File: src/rtl/lcd_fb_writer.sv
// LCD frame buffer writer: palette-maps PPU pixels, buffers them in a FIFO
// and drains them into a double-buffered frame buffer, swapping on vsync.
module lcd_fb_writer #(
  parameter int FIFO_DEPTH = 16,
  parameter int PIX_COUNT  = 23040
) (
  input  logic                          clk_in,
  input  logic                          rst_in,
  input  logic                          pix_valid,
  input  logic [14:0]                   pix_addr,
  input  logic [1:0]                    pix_data,
  input  logic                          vsync_in,
  input  logic [7:0]                    bgp,
  output logic [15:0]                   fb_addr,
  output logic [1:0]                    fb_data,
  output logic                          fb_we,
  input  logic                          fb_ready,
  output logic                          disp_bank,
  output logic [15:0]                   frame_count,
  output logic [$clog2(FIFO_DEPTH):0]   fifo_level,
  output logic                          overflow,
  output logic                          addr_err
);

  localparam int AW = $clog2(FIFO_DEPTH);
  localparam int LW = AW + 1;
  localparam logic [LW-1:0] FULL_LVL = LW'(FIFO_DEPTH);
  localparam logic [15:0]   PIX_LIM  = 16'(PIX_COUNT);

  typedef enum logic {RUN, SWAP_WAIT} state_e;

  logic [16:0]   mem_q [FIFO_DEPTH];
  logic [AW-1:0] wr_ptr_q, wr_ptr_d;
  logic [AW-1:0] rd_ptr_q, rd_ptr_d;
  logic [LW-1:0] level_q, level_d;
  logic          bank_q, bank_d;
  logic [15:0]   fc_q, fc_d;
  logic          ovf_q, ovf_d;
  logic          aerr_q, aerr_d;
  logic          vs_q;
  state_e        state_q, state_d;

  logic          empty, full, addr_ok, pop, push_ok, vs_rise;
  logic [1:0]    shade;
  logic [16:0]   head;

  assign empty   = (level_q == '0);
  assign full    = (level_q == FULL_LVL);
  assign addr_ok = ({1'b0, pix_addr} < PIX_LIM);
  assign pop     = !empty && fb_ready;
  assign push_ok = pix_valid && addr_ok && (!full || pop);
  assign vs_rise = vsync_in && !vs_q;
  assign shade   = bgp[{pix_data, 1'b0} +: 2];
  assign head    = mem_q[rd_ptr_q];

  // Bank bit is attached at pop time so late pixels follow a swap.
  assign fb_we       = !empty;
  assign fb_addr     = empty ? 16'h0 : {~bank_q, head[16:2]};
  assign fb_data     = empty ? 2'h0 : head[1:0];
  assign disp_bank   = bank_q;
  assign frame_count = fc_q;
  assign fifo_level  = level_q;
  assign overflow    = ovf_q;
  assign addr_err    = aerr_q;

  always_comb begin
    wr_ptr_d = push_ok ? wr_ptr_q + AW'(1) : wr_ptr_q;
    rd_ptr_d = pop ? rd_ptr_q + AW'(1) : rd_ptr_q;
    level_d  = level_q + LW'(push_ok) - LW'(pop);
    ovf_d    = ovf_q || (pix_valid && addr_ok && full && !pop);
    aerr_d   = aerr_q || (pix_valid && !addr_ok);
    state_d  = state_q;
    bank_d   = bank_q;
    fc_d     = fc_q;
    unique case (state_q)
      RUN: begin
        if (vs_rise) state_d = SWAP_WAIT;
      end
      SWAP_WAIT: begin
        if (empty && !push_ok) begin
          state_d = RUN;
          bank_d  = ~bank_q;
          fc_d    = fc_q + 16'd1;
        end
      end
    endcase
  end

  always_ff @(posedge clk_in) begin
    if (push_ok) mem_q[wr_ptr_q] <= {pix_addr, shade};
  end

  always_ff @(posedge clk_in) begin
    if (rst_in) begin
      wr_ptr_q <= '0;
      rd_ptr_q <= '0;
      level_q  <= '0;
      bank_q   <= 1'b0;
      fc_q     <= 16'd0;
      ovf_q    <= 1'b0;
      aerr_q   <= 1'b0;
      vs_q     <= 1'b0;
      state_q  <= RUN;
    end else begin
      wr_ptr_q <= wr_ptr_d;
      rd_ptr_q <= rd_ptr_d;
      level_q  <= level_d;
      bank_q   <= bank_d;
      fc_q     <= fc_d;
      ovf_q    <= ovf_d;
      aerr_q   <= aerr_d;
      vs_q     <= vsync_in;
      state_q  <= state_d;
    end
  end

endmodule

File: config.mk
export PLATFORM = ihp-sg13g2
export DESIGN_NAME = lcd_fb_writer
export DESIGN_NICKNAME = d
export VERILOG_FILES = /design/src/rtl/lcd_fb_writer.sv
export SDC_FILE = /design/constraint.sdc
export NUM_CORES = 1
export LEC_CHECK = 0
export ABC_AREA = 1
export BUFFER_PORTS_ARGS = -buffer_cell sg13g2_buf_2
export CORE_UTILIZATION = 55
export CTS_CLUSTER_SIZE = 5
export DETAILED_ROUTE_END_ITERATION = 10
export PLACE_DENSITY_LB_ADDON = 0.3
export SYNTH_ARGS = -nofsm -noshare
export SYNTH_HDL_FRONTEND = slang
export SYNTH_SLANG_ARGS = --single-unit
export TNS_END_PERCENT = 1
File: constraint.sdc
create_clock -name clk_in -period 1.8 [get_ports clk_in]
set_input_delay 0.18 -clock clk_in [delete_from_list [all_inputs] [get_ports clk_in]]
set_output_delay 0.18 -clock clk_in [all_outputs]
set_load 0.1 [all_outputs]
Word level (Yosys, flattened, before mapping):

Memories as Yosys holds them, arrays and structs flattened. A register that Yosys moved wholly into a read port is not among the register bits.
Index checks and enable logic that the tools add are counted.
Widths: inputs -> output; s select.

* register bits after elaboration: 34
* RAM bits: 272
* input bits: 30
* output and inout bits: 43
* logic and storage cells: 48
* memories: 1

Memory list
* mem_q: depth 16, width 17, read ports 1, clocked after memory_dff 1, write ports 1, RTL line 32 `logic [16:0] mem_q [FIFO_DEPTH];`

* add/subtract/negate cells: 5
* order comparisons: 1
* equal/unequal tests: 1
* shift operators: 1
* multiplexer cells: 9
* bitwise logic cells: 2
* reduce and logical (&&, ||, !) cells: 19

Operators by type and width (number)
* $add 16x1->16 const B: 1
* $mux 16: 1
* $lt 15x15->1 const B: 1
* $add 4x1->4 const B: 2
* $logic_and 1x1->1: 8
* $mux 4: 2
* $shiftx 8x4->2: 1
* $logic_not 1->1: 6
* $add 5x1->5: 1
* $eq 5x5->1 const B: 1
* $logic_not 5->1: 1
* $sub 5x1->5: 1
* $mux 1: 4
* $logic_or 1x1->1: 3
* $mux 2: 1
* $not 1->1: 2
* $pmux 1 s2: 1
* $reduce_and 2->1: 1

Logic depth before layout (Yosys ltp):

Gate-level depths: netlist (run 1).

* depth after elaboration: 9
* mapped depth: 14
* gate-level depth less buffers: 14

Worst setup path before layout (run 1):

OpenSTA, ideal clock, no wires.

* path kind: reg-to-output
* start point: reg level_q[2], in the netlist fifo_level[2]
* end point: out fb_addr[11]
* data arrival time: 1.982 ns
* required time: 1.620 ns
* path slack: -0.362 ns
* stages on the path, launching flop included: 7
* path buffers: 2
* cell sequence: dfrbpq_1 buf_16 nor3_2 nand3_1 buf_2 inv_1 a221oi_1

* longest elaborated chain between the ends: 2

RTL lines
* start: declaration: RTL line 35 `logic [LW-1:0] level_q, level_d;`
* start signal: assignment: RTL line 107 `level_q <= level_d;`
* $logic_not 5->1: RTL line 47 `assign empty = (level_q == '0);`
* $mux 16: RTL line 58 `assign fb_addr = empty ? 16'h0 : {~bank_q, head[16:2]};`
* end: declaration: RTL line 14 `output logic [15:0] fb_addr,`

Every way passes these cells.

==> run metrics, run 1 <==
vias in the first global route 13200; Area Overhead vs Synth 34.8%; Slew Limit Fails 0; crit-path max FO 7; clock-pin transition on the worst setup and hold timing paths 20 ps; Max Cap Viol 0; Fin. Hold Viols 0; FF-to-FF End mem_q[6][5]; failing checks max-fanout violations, negative setup slack; via count 13600; Syn Inst Count 1710; final HPWL from detailed placement 41200 µm; I/O Buffers 72; post-synth cell types 31; Starting Density 55.6%; Clock power frac 37.5%; clk sink count 310; final core utilization 75.0%; period utilization 101%; 1st-iter DRT viols 920; Syn Std Cell Area 0.0269 mm²; WL final 58600 µm; Die H 256 µm; Die Span X 256 µm; min-delay worst type in -> reg; GR Util Metal2 30.4%; Hold Crit Start pix_addr[6]; final setup margin -20.4 ps; Tap Cells 0; Max clock buf depth 3; Worst Hold Endpoint mem_q[6][8]; top post-synthesis cells by count o21ai_1 (363), dfrbpq_1 (310), nand2_1 (262); core area 0.0484 mm²; Worst-Skew Late Latency 390 ps; WL/cell 25.5 µm; Rows 58; Slew @ Worst Pin 357 ps; max-fanout violation count 1; Seq/Total Area, Yosys 56.4%; critical-path cell list buf_8 > buf_8 > buf_1 > a21oi_1 > o21ai_1 > nand3_1 > nand3_1 > a21oi_2 > buf_16; Crit. End Element output port; CP peak stage delay 200 ps; gr usage total 11.6%; PD cells 666 mW/mm²; Setup violations, final 2; Metal3 global-route usage 16.9%; share of cells above drive strength 1 13.7%; ant diodes 0; minimum clock period 1820 ps; CTS tree built; Crit path required time 1620 ps; Nets 2316; Top Usage Layer GRT Metal2; Inserted Clock Buffers 79; WS Path Type reg -> out; mean area per synthesized cell 15.7 µm²; peak supply drop 17600 µV; FF-to-FF Start fifo_level[2]; die footprint 0.0657 mm²; DRC violations left 0; status finished with violations; Top Ports 73; GRT Residual Overflow 0; reg2reg path depth 10; Via density 5.93; yosys warns 1; Max Freq 0.549 GHz; Post-Place Worst Slack 52.7 ps; Reg2Reg Setup Slack 120 ps; WP data arrival 1640 ps; Internal Power 18600 µW; most frequent cell after synthesis o21ai_1; gp weighted congestion 0.511; Reg power frac 42.9%; combinational share of power 19.6%; Clock Skew 7.92 ps; Cells on Worst Hold Path 3; Yosys top cell area share 56.4%; drt first pass iters 5; area leader, netlist dfrbpq_1; P_leak 1.08 µW; synthesis-stage register bit count 310; CTS H-tree lvls 4; largest net degree at the start of global routing 17; post-route ant nets 0; Power Total 24200 µW; Top FF cell, synth dfrbpq_1; Filler cells 1935; CP max-delay cell dfrbpq_2; crit path launch type flip-flop; initial antenna violation count 0; routing usage on Metal4 0.640%; max_slew headroom 85.7%; Root Driver buf_8; switching share of total power 23.2%; leading post-synthesis cells by cell area dfrbpq_1 (56%), o21ai_1 (12%), nand2_1 (7.1%), a21oi_1 (6.8%), inv_1 (3.2%); global-route wire length before repair 90300 µm; RSZ-0062 raised after global routing yes; NetSw 5600 µW
## cells by family after synthesis
logic type      share of synthesized area (%)
flops                                    56.4
xor+xnor                                0.270
simple gates                             13.7
compound gates                           21.0
buf+inv                                  7.49
mux                                      1.08
other cells                            0.0270
## stage by stage
stage          cell area [µm²]  TNS (ps)  hold slack, ps  instances
6_report                 36300     -27.6            77.5       2294
3_3_place_gp             31300         0             274       2174
3_5_place_dp             31300         0             280       2174
4_1_cts                  36000     -37.4            50.7       2293
5_1_grt                  36300     -2060            58.3       2294
2_1_floorplan            29400     -27.1             257       2019
## state kept, by name, summed over array words and instances (netlist names), named ones only
signal,cells
overflow,1
frame_count,16
fifo_level,5
wr_ptr_q,4
rd_ptr_q,4
addr_err,1
disp_bank,1
mem_q,272
state_q,1
vs_q,1
## final cells by class
| type | count | area (µm²) | area share (%) |
|---|---|---|---|
| multi-input combinational | 1095 | 9830 | 27.1 |
| tie | 310 | 2250 | 6.20 |
| sequential | 310 | 15200 | 41.9 |
| clock buffer | 89 | 3710 | 10.2 |
| timing repair buffer | 329 | 4370 | 12.1 |
| inverter | 161 | 924 | 2.55 |
## cell usage in the layout, fill, tap and decap left out, drive strengths merged, types with 2 or more instances in the layout
cell type    Yosys  routed
buf            143     404
o21ai          363     363
tiehi            1     310
dfrbpq         310     310
nand2          263     263
a21oi          203     203
inv            161     161
nor2            77      77
nand3           67      67
a21o            34      34
nor3            27      27
mux2            16      16
dlygate4sd3      0      14
nor2b           13      13
and2            10      10
a221oi           5       5
nand4            4       4
nand2b           4       4
xor2             3       3
a22oi            2       2
xnor2            2       2
## power groups by stage
stage,clock network [µW],registers (µW),logic [µW]
final,9070,10400,4740
after floorplan,0,10500,2510
after global routing,9400,10400,5030
after CTS,9100,10400,4670
after detailed placement,0,10400,4390
after global placement,0,10400,4330
## metal layers
metal / vias to the layer above / wire length [µm]
Metal1: 6795 / -
Metal2: 6250 / 31300
Metal3: 558 / 23800
Metal4: 4 / 3440
Metal5: - / 23
## worst max-delay path by stage
| stage | from | to | slack (ps) | cells past startpoint |
|---|---|---|---|---|
| 2_1_floorplan | flip-flop | fb_addr[11] | -7 | 7 |
| 4_1_cts | flip-flop | fb_data[0] | -10 | 10 |
| 6_report | flip-flop | fb_data[0] | -20 | 9 |
| 3_5_place_dp | pix_addr[10] | mem_q[9][3] | 50 | 11 |
| 5_1_grt | flip-flop | fb_data[0] | -150 | 10 |
| 3_3_place_gp | pix_addr[10] | mem_q[2][4] | 70 | 10 |
## worst max-delay path, delay by kind of cell (launching register included)
family,cells,cell delay (ps)
buf+inv,4,460
compound gates,3,420
flops,1,200
simple gates,2,190
## what timing repair did
item / 4_1_cts / 5_1_grt
endpoints found under the hold margin: 25 / 0
resized for setup: 112 / 37
hold buffers: 14 / 0
setup buffers: 16 / 1
pin swaps: 35 / 38
setup endpoints to repair: 17 / 75
Power figures use the tool's default switching activity.
==> run 2: changes to the inputs <==
--- a/config.mk
+++ b/config.mk
@@ -8,6 +8,7 @@
 export ABC_AREA = 1
 export BUFFER_PORTS_ARGS = -buffer_cell sg13g2_buf_2
 export CORE_UTILIZATION = 55
+export CTS_BUF_LIST = sg13g2_buf_16
 export CTS_CLUSTER_SIZE = 5
 export DETAILED_ROUTE_END_ITERATION = 10
 export PLACE_DENSITY_LB_ADDON = 0.3
==> constraint.sdc (replaced) <==
create_clock -name clk_in -period 1.5 [get_ports clk_in]
set_input_delay 0.15 -clock clk_in [delete_from_list [all_inputs] [get_ports clk_in]]
set_output_delay 0.15 -clock clk_in [all_outputs]
set_load 0.1 [all_outputs]
==> run metrics, run 2 (synthesis gave the netlist of run 1 again) <==
status finished with violations; failing checks max-fanout violations, negative setup slack; drt first pass iters 5; final core utilization 76.2%; Die Span X 256 µm; Max Freq 0.561 GHz; crit path launch type flip-flop; Max Cap Viol 0; Finished Layout Cells 2331; WL final 60900 µm; crit-path max FO 8; Nets 2355; Post-Place Cells 2230; Via density 5.99; gr usage total 12.2%; minimum clock period 1780 ps; Filler cells 1904; Slew @ Worst Pin 353 ps; largest net degree at the start of global routing 17; RSZ-0062 raised after global routing yes; clock-pin transition on the worst setup and hold timing paths 20 ps; peak supply drop 28900 µV; Slew Limit Fails 0; Crit. End Element output port; WP data arrival 1630 ps; die footprint 0.0657 mm²; final HPWL from detailed placement 42700 µm; vias in the first global route 13500; ant diodes 0; clk sink count 310; gp weighted congestion 0.520; Max clock buf depth 3; Die H 256 µm; Inserted Clock Buffers 79; largest reg by FF count mem_q; core area 0.0484 mm²; P_leak 1.05 µW; DRC violations left 0; final setup margin -282 ps; 1st-iter DRT viols 1042; WS Path Type reg -> out; setup_tns -4500 ps; Crit path required time 1350 ps; max-fanout violation count 1; Tap Cells 0; Post-Place Worst Slack -75.1 ps; post-route ant nets 0; most frequent cells in the layout o21ai_1 (363), tiehi (310), dfrbpq_1 (303); Rows 58; I/O Buffers 72; max_slew headroom 85.9%; global-route wire length before repair 94600 µm; Reg2Reg Setup Slack -140 ps; via count 14000; WL/cell 26.1 µm; Clock Skew 18.4 ps; CTS tree built; CTS H-tree lvls 4; Area Overhead vs Synth 37.0%; min-delay worst type in -> reg; initial antenna violation count 0; most common cell after layout, fill and taps aside o21ai_1; share of cells above drive strength 1 15.7%; Setup violations, final 27; period utilization 119%; Fin. Hold Viols 0; PD cells 790 mW/mm²; Root Driver buf_16; max FFs per register 272; GRT Residual Overflow 0; Worst-Skew Late Latency 320 ps; Top Ports 73; Starting Density 55.6%
## run 2: cell types whose count changed in the layout (fill, tap and decap cells not counted), sizes merged
cell and change:
dlygate4sd3 -7, buf +38, inv +6
## run 2: power by group
part,total (µW),internal [µW],switching (µW)
Clock,10900,7830,3090
Combinational,5790,2380,3410
Sequential,12400,12100,285
## run 2: worst max-delay path, cell delays in order (launching register included)
cell and delay (ps):
dfrbpq_2 250, inv_8 70, buf_16 80, buf_16 70, buf_16 70, o21ai_1 120
a21oi_1 70, o21ai_1 170, nand3_1 120, a21oi_1 80, buf_2 110, buf_16 90
## run 2: per-stage QoR
stage	hold WS (ps)	cell area [µm²]	power, µW
5_1_grt	40.6	36900	29900
6_report	49.1	36900	29100
4_1_cts	0.924	36700	29100
3_3_place_gp	275	32600	17900
2_1_floorplan	240	29500	15700
3_5_place_dp	280	32600	18000
## run 2: final timing paths
check,from,end,cells past startpoint
worst max-delay path,flip-flop,fb_addr[13],11
worst min register to register,mem_q[1][16],mem_q[1][16],2
worst min-delay path,pix_addr[13],mem_q[15][15],3
worst max register to register,fifo_level[3],frame_count[15],9
## run 2: layer usage
layer	global-route usage [%]	routed length, µm	share of wire, %
Metal2	32.7	32700	54
Metal5	0	29	0.048
Metal4	0.772	4220	6.9
Metal3	17.0	23900	39
## run 2: cell type report
cell class	count	area (µm²)	share of cell area [%]
sequential	310	15200	41.2
multi-input combinational	1095	9820	26.6
timing repair buffer	368	5020	13.6
clock buffer	81	3670	9.96
tie	310	2250	6.10
inverter	161	900	2.44
clock inverter	6	32.7	0.0885
## run 2: repair_timing
item	in CTS	in global routing
setup buffers	6	2
pin swaps	25	4
gates resized for setup	46	26
hold endpoints to repair	7	4
endpoints found under the setup margin	24	206
hold buffers	5	2
